`config.mk`:
```
export PLATFORM = ihp-sg13g2
export DESIGN_NAME = cpu_bus_feeder
export DESIGN_NICKNAME = d
export VERILOG_FILES = /design/src/rtl/cpu_bus_feeder.sv
export SDC_FILE = /design/constraint.sdc
export NUM_CORES = 1
export LEC_CHECK = 0
export BUFFER_PORTS_ARGS = -buffer_cell sg13g2_buf_2
export CAP_MARGIN = 20
export CELL_PAD_IN_SITES_DETAIL_PLACEMENT = 0
export CELL_PAD_IN_SITES_GLOBAL_PLACEMENT = 1
export CORE_ASPECT_RATIO = 0.7
export CORE_MARGIN = 24
export CORE_UTILIZATION = 43
export DETAILED_ROUTE_END_ITERATION = 8
export PLACE_DENSITY = 0.71
export SLEW_MARGIN = 10
export SYNTH_ARGS = -nofsm -noshare
export SYNTH_HDL_FRONTEND = slang
export SYNTH_SLANG_ARGS = --single-unit
```
`constraint.sdc`:
```
create_clock -name CLK -period 2.8 [get_ports CLK]
set_input_delay 0.14 -clock CLK [delete_from_list [all_inputs] [get_ports CLK]]
set_output_delay 0.14 -clock CLK [all_outputs]
set_load 0.05 [all_outputs]
```
`src/rtl/cpu_bus_feeder.sv`:
```
// Feeds a run-length decoder: a two-word header (packet size, row count) followed by
// buffered data words, each advanced by a rising edge of the decoder's acknowledge.
module cpu_bus_feeder #(
    parameter int FIFO_DEPTH = 8
) (
    input  logic        CLK,
    input  logic        RST,
    input  logic        Start,
    input  logic [5:0]  Packet_Size,
    input  logic [15:0] Rows_Num,
    input  logic [31:0] Word_In,
    input  logic        Word_Valid,
    output logic        Word_Ready,
    input  logic        Ack,
    input  logic        Done_Loading,
    output logic [31:0] CPU_Bus,
    output logic        Loading_Enable,
    output logic        Busy,
    output logic        Underrun
);

    localparam int AW = $clog2(FIFO_DEPTH);
    localparam logic [AW:0] FULL_CNT = (AW+1)'(FIFO_DEPTH);

    localparam logic [2:0] S_IDLE   = 3'd0;
    localparam logic [2:0] S_HDR_PS = 3'd1;
    localparam logic [2:0] S_HDR_RN = 3'd2;
    localparam logic [2:0] S_DATA   = 3'd3;
    localparam logic [2:0] S_FINISH = 3'd4;

    logic [2:0]    state, state_nx;
    logic          hdr_second;
    logic [5:0]    ps_q;
    logic [15:0]   rn_q;
    logic [31:0]   bus_q;
    logic          ack_d;
    logic          underrun_q;

    logic [31:0]   mem [FIFO_DEPTH];
    logic [AW-1:0] wptr, rptr;
    logic [AW:0]   count;

    logic in_xfer, done_hit, start_acc, ack_rise, pop_req, pop, push, fifo_full, fifo_empty;

    assign fifo_full  = (count == FULL_CNT);
    assign fifo_empty = (count == '0);
    assign in_xfer    = (state == S_HDR_PS) || (state == S_HDR_RN) || (state == S_DATA);
    assign done_hit   = in_xfer && Done_Loading;
    assign start_acc  = (state == S_IDLE) && Start;
    assign ack_rise   = (state == S_DATA) && Ack && !ack_d;

    // The DATA-entry load consumes the head word exactly like an acknowledged pop.
    assign pop_req = !done_hit && ((state == S_HDR_RN) || ack_rise);
    assign pop     = pop_req && !fifo_empty;
    // A full buffer still accepts a word in the cycle a pop frees a slot.
    assign push    = Word_Valid && (state != S_FINISH) && (!fifo_full || pop);

    // NOTE: every signal assigned in always_comb gets a default first, so no latch is inferred.
    always_comb begin
        state_nx = state;
        case (state)
            S_IDLE:   if (Start) state_nx = S_HDR_PS;
            S_HDR_PS: if (Done_Loading) state_nx = S_FINISH;
                      else if (hdr_second) state_nx = S_HDR_RN;
            S_HDR_RN: state_nx = Done_Loading ? S_FINISH : S_DATA;
            S_DATA:   if (Done_Loading) state_nx = S_FINISH;
            S_FINISH: state_nx = S_IDLE;
            default:  state_nx = S_IDLE;
        endcase
    end

    // NOTE: sequential state uses non-blocking assignments so every flop samples pre-edge values.
    always_ff @(posedge CLK or negedge RST) begin
        if (!RST) begin
            state      <= S_IDLE;
            hdr_second <= 1'b0;
            ps_q       <= '0;
            rn_q       <= '0;
            bus_q      <= '0;
            ack_d      <= 1'b1;
            underrun_q <= 1'b0;
        end else begin
            state      <= state_nx;
            hdr_second <= (state == S_HDR_PS) && !hdr_second;
            // Forced high outside DATA so an Ack already high at entry is not an edge.
            ack_d      <= (state == S_DATA) ? Ack : 1'b1;
            if (start_acc) begin
                ps_q       <= Packet_Size;
                rn_q       <= Rows_Num;
                underrun_q <= 1'b0;
            end
            if (pop_req) begin
                bus_q <= pop ? mem[rptr] : 32'd0;
                if (!pop) underrun_q <= 1'b1;
            end
        end
    end

    always_ff @(posedge CLK or negedge RST) begin
        if (!RST) begin
            wptr  <= '0;
            rptr  <= '0;
            count <= '0;
        end else if (done_hit) begin
            wptr  <= '0;
            rptr  <= '0;
            count <= '0;
        end else begin
            if (push) wptr <= wptr + AW'(1);
            if (pop)  rptr <= rptr + AW'(1);
            count <= count + (AW+1)'(push) - (AW+1)'(pop);
        end
    end

    // NOTE: the storage array has no reset; pointers and count alone define what is valid.
    always_ff @(posedge CLK) begin
        if (push) mem[wptr] <= Word_In;
    end

    always_comb begin
        CPU_Bus = 32'd0;
        case (state)
            S_HDR_PS: CPU_Bus = {26'd0, ps_q};
            S_HDR_RN: CPU_Bus = {16'd0, rn_q};
            S_DATA:   CPU_Bus = bus_q;
            default:  CPU_Bus = 32'd0;
        endcase
    end

    assign Loading_Enable = in_xfer;
    assign Busy           = (state != S_IDLE);
    assign Underrun       = underrun_q;
    assign Word_Ready     = !fifo_full && (state != S_FINISH);

endmodule
```
==> reports/results.txt, run 1 <==
The overall die height was 259 µm; the routability congestion estimate was 0.516. The initial cell density of the core is 43.7%, and the clock-pin slew reported for the worst setup and hold paths after clock tree synthesis is 30 ps. After global routing the overflow that remains totals 0. The path with the worst hold slack has its endpoint at state[0].

Summing over every cut layer, the via total after detailed routing is 8765. Across the run, the number of max-cap violations was 0. The number of ports placed on the die boundary was 96; the yosys synthesis warning count was 1. The number of cells on the worst reg-to-reg path works out to 8. The logs give 0 ps for the accumulated negative setup slack and 3283 for the count of fill cells added during filler insertion. Headroom to the max-slew limit came out at 81.8%. The path type of the worst min-delay path is primary input to flip-flop. The tools report the peak clock frequency supported by timing as 0.479 GHz. The tools report the final net count as 1535. The run gives 90400 µm² as the overall die area. The floorplan step set the die width to 349 µm.

The flow ran to the end, and the final reports show no timing, DRC or antenna violations. The wire-length estimate of the detail-placed layout is 35.8 mm. Walking the worst path, the cells encountered are buf_1 > nand2b_2 > nor2_2 > a21oi_2 > buf_1 > nor4_2 > buf_1 > mux2_1.

For the worst setup path, the data required time is 2950 ps. Number of max-fanout violations in the final report: 0. After synthesis the netlist holds a flip-flop and latch count of 326.

For this block, the initial DRC count from the detailed router was 283. Dividing the detail-routed wire length by the instance count gives 32.2 µm. The cell count after synthesis came out at 1076. Critical path endpoint category: a flip-flop. The inserted tap cell count was 0. The average cell area after synthesis works out to 25.4 µm². The clock passes through at most 3 buffers. Across the whole layout, storage elements account for 16000 µm².

For the number of sinks handled by clock tree synthesis, the log shows 326. Top flip-flop cell by instance count after synthesis: sg13g2_dfrbpq_1. The routed design could run at a clock period as short as 2090 ps. Clock buffer count from CTS: 50. The region available for standard cell placement spans 62600 µm². Power comes to 18.4 mW. Average via count per standard cell: 5.92. The worst hold path was traced through 3 stages.

The tools report the via count of the first global-routing pass as 10098. The number of iterations in the first detailed-routing pass is 4. In the global route stage, overall resource usage came out at 6.94%. Summed over all cells, the static leakage comes to 2120 nW. During placement, the flow inserted port buffers numbering 95.

Once the clock tree was built, the resizer swapped 0 gates to a different size. The H-tree was split into 3 levels. The count of final hold-check violations is 0, and the peak supply drop is 0.0135 V. STA puts the critical path data arrival time at 2240 ps.

The logs give 6.11 ps for the worst clock skew and 0 for the count of antenna-violating nets left after detailed routing. Cell repeated most along the worst path: sg13g2_buf_1. In this design, the stage delay of the slowest critical-path cell is 390 ps. The final wirelength was 47.6 mm. Cells with a size suffix above 1 make up 11.4% of the layout. The run gives 27300 µm² as the post-synthesis cell area. The run gives 72.8 mm as the wire length of the first global-routing pass. Of all nets on the critical path, the largest fanout is 8. Entering global routing, the biggest net connects 9 pins. For this run, design rule violations remaining after detail routing come to 0. For the area taken by multi-input logic gates, the log shows 10200 µm². The run gives 0 as the max-slew violation count. Clock tree synthesis selected as its root buffer the cell sg13g2_buf_16. For the worst-skew pair, the clock arrives at the later sink with an insertion delay of 270 ps. The worst setup path is launched from a flip-flop. The part of the Yosys area used for sequential elements is 58.5%. In this run the critical register-to-register path is launched from state[1]. Setup repair after global routing left no endpoint under its margin.

Capture point of the worst reg-to-reg path: mem[6][17]. TritonCTS built the clock tree. The number of standard-cell rows in the floorplan is 55, and the relative area change from synthesis to final layout is 18.4%. The tools report the final count of negative-setup-slack endpoints as 0. Initial antenna violation count: 0. Source of the worst hold timing path: Start. The slew at the pin with the worst max-slew slack works out to 456 ps.

The number of inserted diodes is 0. Library cell contributing the largest single delay on the critical path: sg13g2_nor4_2. Dividing total power by cell area gives a power density of 568 nW/µm².

The number of distinct standard cells referenced by the synthesized netlist is 33, and the reg-to-reg setup timing slack is 710 ps. The final critical path takes up 74.5% of the cycle. The type of the worst setup path was flip-flop to flip-flop.
## critical path, delay by kind of cell, from the launching register on
family | cells | cell delay, ps
flops | 1 | 240
mux | 1 | 230
buf+inv | 3 | 720
compound gates | 1 | 140
simple gates | 3 | 630
## what timing repair did
item / CTS / global route
hold endpoints to repair: 2 / 0
setup buffers: 0 / 0
endpoints found under the setup margin: 0 / 0
hold buffers: 2 / 0
## state kept, by name, summed over array words and instances (netlist names)
signal      count
Underrun        1
ack_d           1
bus_q          32
count           4
hdr_second      1
mem           256
ps_q            6
rn_q           16
rptr            3
state           3
wptr            3
## layer usage
| metal | global-route usage [%] | wire length (µm) | up-vias |
|---|---|---|---|
| Metal5 | 0 | 0 | - |
| Metal4 | 0 | 116 | 0 |
| Metal3 | 13.4 | 25300 | 21 |
| Metal2 | 14.4 | 22200 | 4020 |
| Metal1 | - | - | 4724 |
## logic make-up after synthesis
logic type	synth area share, %
flip-flops	58.5
AND/OR/NAND/NOR	5.54
buffers and inverters	4.27
XOR/XNOR	0.106
other	0.0266
multiplexers	28.1
AO/OA/AOI/OAI	3.55
## power by group
group	internal, mW	switching, mW
Combinational	2.43	1.58
Clock	2.96	1.42
Sequential	9.24	0.742
## layout by cell type (no fill, tap or decap), types with 8 or more instances in the layout
cell type,synthesis,final
sg13g2_a21oi_1,51,51
sg13g2_a22oi_1,10,10
sg13g2_and2_1,17,17
sg13g2_buf_1,72,99
sg13g2_buf_16,0,57
sg13g2_buf_2,20,100
sg13g2_dfrbpq_1,326,326
sg13g2_inv_1,8,8
sg13g2_mux2_1,288,288
sg13g2_mux4_1,64,64
sg13g2_nand2_1,62,62
sg13g2_nor2_1,19,19
sg13g2_nor2b_1,37,37
sg13g2_nor3_1,11,11
sg13g2_o21ai_1,38,38
sg13g2_tiehi,1,256
## cell type report
| type | count | share of cell area, % |
|---|---|---|
| flip-flops and latches | 326 | 49.4 |
| multi-input cells | 629 | 31.5 |
| clock buffers | 57 | 8.00 |
| tie cells | 256 | 5.75 |
| repair buffers | 203 | 5.22 |
| inverters | 9 | 0.157 |
| clock inverters | 1 | 0.0224 |
## cell usage after synthesis, types with 10 or more instances
| cell type | count | area (µm²) |
|---|---|---|
| sg13g2_a22oi_1 | 10 | 108 |
| sg13g2_nor3_1 | 11 | 99.8 |
| sg13g2_nor2b_1 | 37 | 336 |
| sg13g2_buf_8 | 15 | 354 |
| sg13g2_a21oi_1 | 51 | 463 |
| sg13g2_nor2_1 | 19 | 138 |
| sg13g2_nand2_1 | 62 | 450 |
| sg13g2_o21ai_1 | 38 | 345 |
| sg13g2_mux4_1 | 64 | 2440 |
| sg13g2_mux2_1 | 288 | 5230 |
| sg13g2_dfrbpq_1 | 326 | 16000 |
| sg13g2_buf_1 | 72 | 523 |
| sg13g2_and2_1 | 17 | 154 |
| sg13g2_buf_2 | 20 | 181 |
## how the worst max path moves through the flow
stage                     startpoint  depth (start not counted)    endpoint  slack (ps)
after CTS                   state[1]                          8   mem[6][6]         670
after global routing        state[1]                          8   mem[6][6]         530
final                       state[1]                          8  mem[6][17]         710
after global placement      state[1]                          8  mem[5][12]         770
after detailed placement    state[1]                          8   mem[6][3]         690
after floorplan             state[0]                          8  mem[5][10]        1350
## metrics by stage
stage / utilization (%) / setup slack (ps) / hold slack (ps) / cells / cell area [µm²]
after floorplan: - / 1350 / 193 / 1331 / 29200
after global placement: 47.5 / 767 / 261 / 1421 / 29700
after detailed placement: 47.5 / 688 / 264 / 1421 / 29700
after CTS: 51.7 / 672 / 8.32 / 1481 / 32300
after global routing: 51.7 / 528 / 11.7 / 1481 / 32300
final: 51.7 / 714 / 49.3 / 1481 / 32300
(Power assumes the default switching activity.)
==> run 2: changes to the inputs <==
ABC_AREA = 1   (was unset)
PLACE_DENSITY = 0.77   (was 0.71)
clock period = 1.8 ns   (was 2.8 ns; I/O delays follow)
==> reports/results.txt, run 2 <==
The run finished with clean final reports. The time the worst path needs with I/O delays and setup works out to 1640 ps (-443 ps). The proportion of layout cells with a drive suffix above 1 was 12.4% (+0.95 points); the utilization after layout was 54.3% (+2.6 points).

By instance count, the leading cell after synthesis is sg13g2_o21ai_1. The count of fill cells added during filler insertion was 3292 (+0.27%); the quantity of I/O buffers inserted on ports was 95 (unchanged). The tools report the number of inserted diodes as 0 (unchanged). Largest fanout of any net on the critical path: 8 (unchanged). The arrival time of data at the critical path endpoint was 1780 ps (-460 ps); the pre-CTS worst setup slack was 147 ps (-541 ps). The routability congestion estimate came out at 0.520 (+0.68%).

The width of the die was 347 µm (-0.68%). The overall die area is 89200 µm² (-1.3%), and the depth of the CTS H-tree is 3 (unchanged). The global-route total usage across every layer was 7.99% (+1.0 points). The tools report the inserted tap cell count as 0 (unchanged). The number of ports placed on the die boundary was 96 (unchanged); the number of flip-flops in the largest register was 256 (unchanged).

The clock buffer count from CTS was 50 (unchanged); the routed length per placed instance was 26.8 µm (-17%). The number of standard-cell rows in the floorplan came out at 54 (-1.8%). The tools report the count of unresolved DRC violations after routing as 0 (unchanged). The logs give 16000 µm² (unchanged) for the storage element area and 0 (unchanged) for the number of max-fanout violations in the final report. The logs give 87.1% (+5.3 points) for the worst slew margin relative to its limit and 1940 ps (-1010 ps) for the required time reported for the critical path endpoint. The startpoint class of the critical path is a flip-flop. The critical path is of the flip-flop to flip-flop type.

The top-area cell type share of the netlist area is 59.4% (+0.93 points), and the cell count after synthesis is 1551 (+44%). TritonCTS built the clock tree. The run gives 9 (unchanged) as the pin count of the biggest net entering global routing.

For the max-slew violation count, the log shows 0 (unchanged). By area the synthesized netlist is led by sg13g2_dfrbpq_1 59%, sg13g2_o21ai_1 13%, sg13g2_nand2_1 7.6%, sg13g2_a221oi_1 2.8%, sg13g2_nor2_1 2.6%. The routed via count was 11866 (+35%); the power per cell area was 854 nW/µm² (+50%).

sg13g2_dfrbpq_1 takes more of the synthesized area than any other cell. Total power of the final layout: 28.3 mW (+54%). For the number of placed cells counting well taps, the log shows 1980 (+39%). The initial antenna violation count was 0 (unchanged); the accumulated negative setup slack was 0 ps (unchanged).

mem holds more flip-flops than any other register. The tools report the initial cell density of the core as 44.1% (+0.46 points). The half-perimeter wire length after placement was 41.5 mm (+16%). The wire length of the first global-routing pass was 85.3 mm (+17%). The final net count came out at 2117 (+38%). The starting DRC count in detailed routing came out at 489 (+73%). The logs give 6.03 ps (-0.0818 ps) for the worst clock skew and 157 ps (-557 ps) for the final worst slack.

The overall die height came out at 257 µm (-0.64%). The tools report the number of iterations in the first detailed-routing pass as 4 (unchanged). The floorplan core area came out at 60900 µm² (-2.6%).

The tools report the critical path endpoint category as a flip-flop. The overall overflow remaining after global route is 0 (unchanged). Average via count per standard cell: 5.75 (-2.8%). The count of antenna-violating nets left after detailed routing is 0 (unchanged), and the area taken by multi-input logic gates is 9320 µm² (-8.5%).

The max-cap violation count was 0 (unchanged). The peak clock frequency supported by timing came out at 0.609 GHz (+27%). The run gives 59.4% (+0.93 points) as the part of the Yosys area used for sequential elements. In the final layout, the registers with the most flip-flops are mem: 256 flops, bus_q: 32 flops, rn_q: 16 flops. The cell area after placement was 30100 µm² (+1.3%).

Slew at the pin with the worst max-slew slack: 324 ps (-132 ps). The clock-pin slew reported for the worst setup and hold paths after clock tree synthesis was 30 ps (about the same); the number of sinks handled by clock tree synthesis was 326 (unchanged). The logs give 26900 µm² (-1.6%) for the post-synthesis cell area and 0 (unchanged) for the final count of negative-setup-slack endpoints.

Ranked by instance count, the synthesized netlist is headed by 376 x sg13g2_o21ai_1, 326 x sg13g2_dfrbpq_1, 281 x sg13g2_nand2_1. For the worst hold slack, the log shows 58.7 ps (+9.37 ps). For the number of distinct standard cells referenced by the synthesized netlist, the log shows 31 (-6.1%).

The tools report the clock root buffer master as sg13g2_buf_16. The maximum clock path buffer count was 3 (unchanged). Average cell area after synthesis: 17.3 µm² (-32%).

The count of final hold-check violations is 0 (unchanged). The leakage dissipation was 1960 nW (-7.6%); the final wirelength was 55.3 mm (+16%). The via count of the first global-routing pass came out at 12485 (+24%). The post-synthesis register bit count was 326 (unchanged).

The final cycle utilization of the critical path was 91.3% (+17 points). For the source-to-sink clock delay at the later pin of the worst-skew pair, the log shows 280 ps (about the same). The yosys synthesis warning count came out at 1 (unchanged). The peak supply drop is 0.0299 V (+120%), and the final instance area is 33100 µm² (+2.4%). The path type of the worst min-delay path was primary input to asynchronous set/reset pin. The filler-free cell count of the finished design was 2063 (+39%); the relative area change from synthesis to final layout was 23.1%. Leaving out fill and tap cells, the most frequent cell in the layout is sg13g2_o21ai_1.

Leaving out fill and tap cells, the most frequent cells in the layout are 376 x sg13g2_o21ai_1, 326 x sg13g2_dfrbpq_1, 281 x sg13g2_nand2_1. Top flip-flop cell by instance count after synthesis: sg13g2_dfrbpq_1.
==> run 2: cell types whose count changed after synthesis, moves of 71 or more <==
cell            change
sg13g2_mux2_1     -266
sg13g2_inv_1       +73
sg13g2_o21ai_1    +338
sg13g2_nor2_1      +77
sg13g2_nand3_1     +71
sg13g2_nand2_1    +219
==> run 2: critical path, stage by stage (launching register included) <==
cell and delay [ps]:
sg13g2_dfrbpq_1 220, sg13g2_inv_2 70, sg13g2_nand2_1 70, sg13g2_a21oi_1 120, sg13g2_nand2_2 90, sg13g2_nand2_2 50, sg13g2_nand2_2 80, sg13g2_nor2_2 140
sg13g2_nand2_1 200, sg13g2_buf_1 200, sg13g2_buf_1 170, sg13g2_o21ai_1 110
==> run 2: worst paths after layout <==
kind	from	to	slack, ps	cells after the start
worst max-delay path	state[2]	mem[3][10]	160	11
worst min-delay path	RST	rn_q[1]	60	1
worst max register to register	state[2]	mem[3][10]	160	11
worst min register to register	hdr_second	hdr_second	250	1
max in group asynchronous	RST	bus_q[21]	1220	3
min in group CLK	Done_Loading	state[1]	80	4
==> run 2: logic make-up (layout without fill, tap and decap cells) <==
logic type / after synthesis / after routing / synth area share [%]
simple gates: 518 / 518 / 15.2
xor+xnor: 4 / 4 / 0.216
flops: 326 / 326 / 59.4
mux: 22 / 22 / 1.48
other cells: 1 / 256 / 0.0270
compound gates: 480 / 480 / 17.8
buf+inv: 200 / 457 / 5.95
==> run 2: layout make-up <==
| type | instances | area share (%) |
|---|---|---|
| sequential | 326 | 48.2 |
| tie | 256 | 5.61 |
| timing repair buffer | 315 | 8.76 |
| clock buffer | 57 | 7.81 |
| clock inverter | 1 | 0.0219 |
| inverter | 84 | 1.41 |
| multi-input combinational | 1024 | 28.1 |
==> run 2: where the power goes <==
part           internal, mW  switching, mW
Clock                  4.60           2.23
Combinational          2.36           3.78
Sequential             14.2           1.06
==> run 2: what timing repair did <==
item                                    CTS  global route
endpoints found under the setup margin    0             2
hold endpoints to repair                 24             0
gates resized for setup                   0             1
setup buffers                             0             1
hold buffers                             24             0
==> run 2: per-layer routing <==
metal   up-vias  global-route usage (%)  routed length (µm)
Metal1     6287                       -                   -
Metal2     5431                    18.2               27800
Metal3      148                    14.1               26700
Metal4        0                  0.0624                 795
Metal5        -                       0                   0
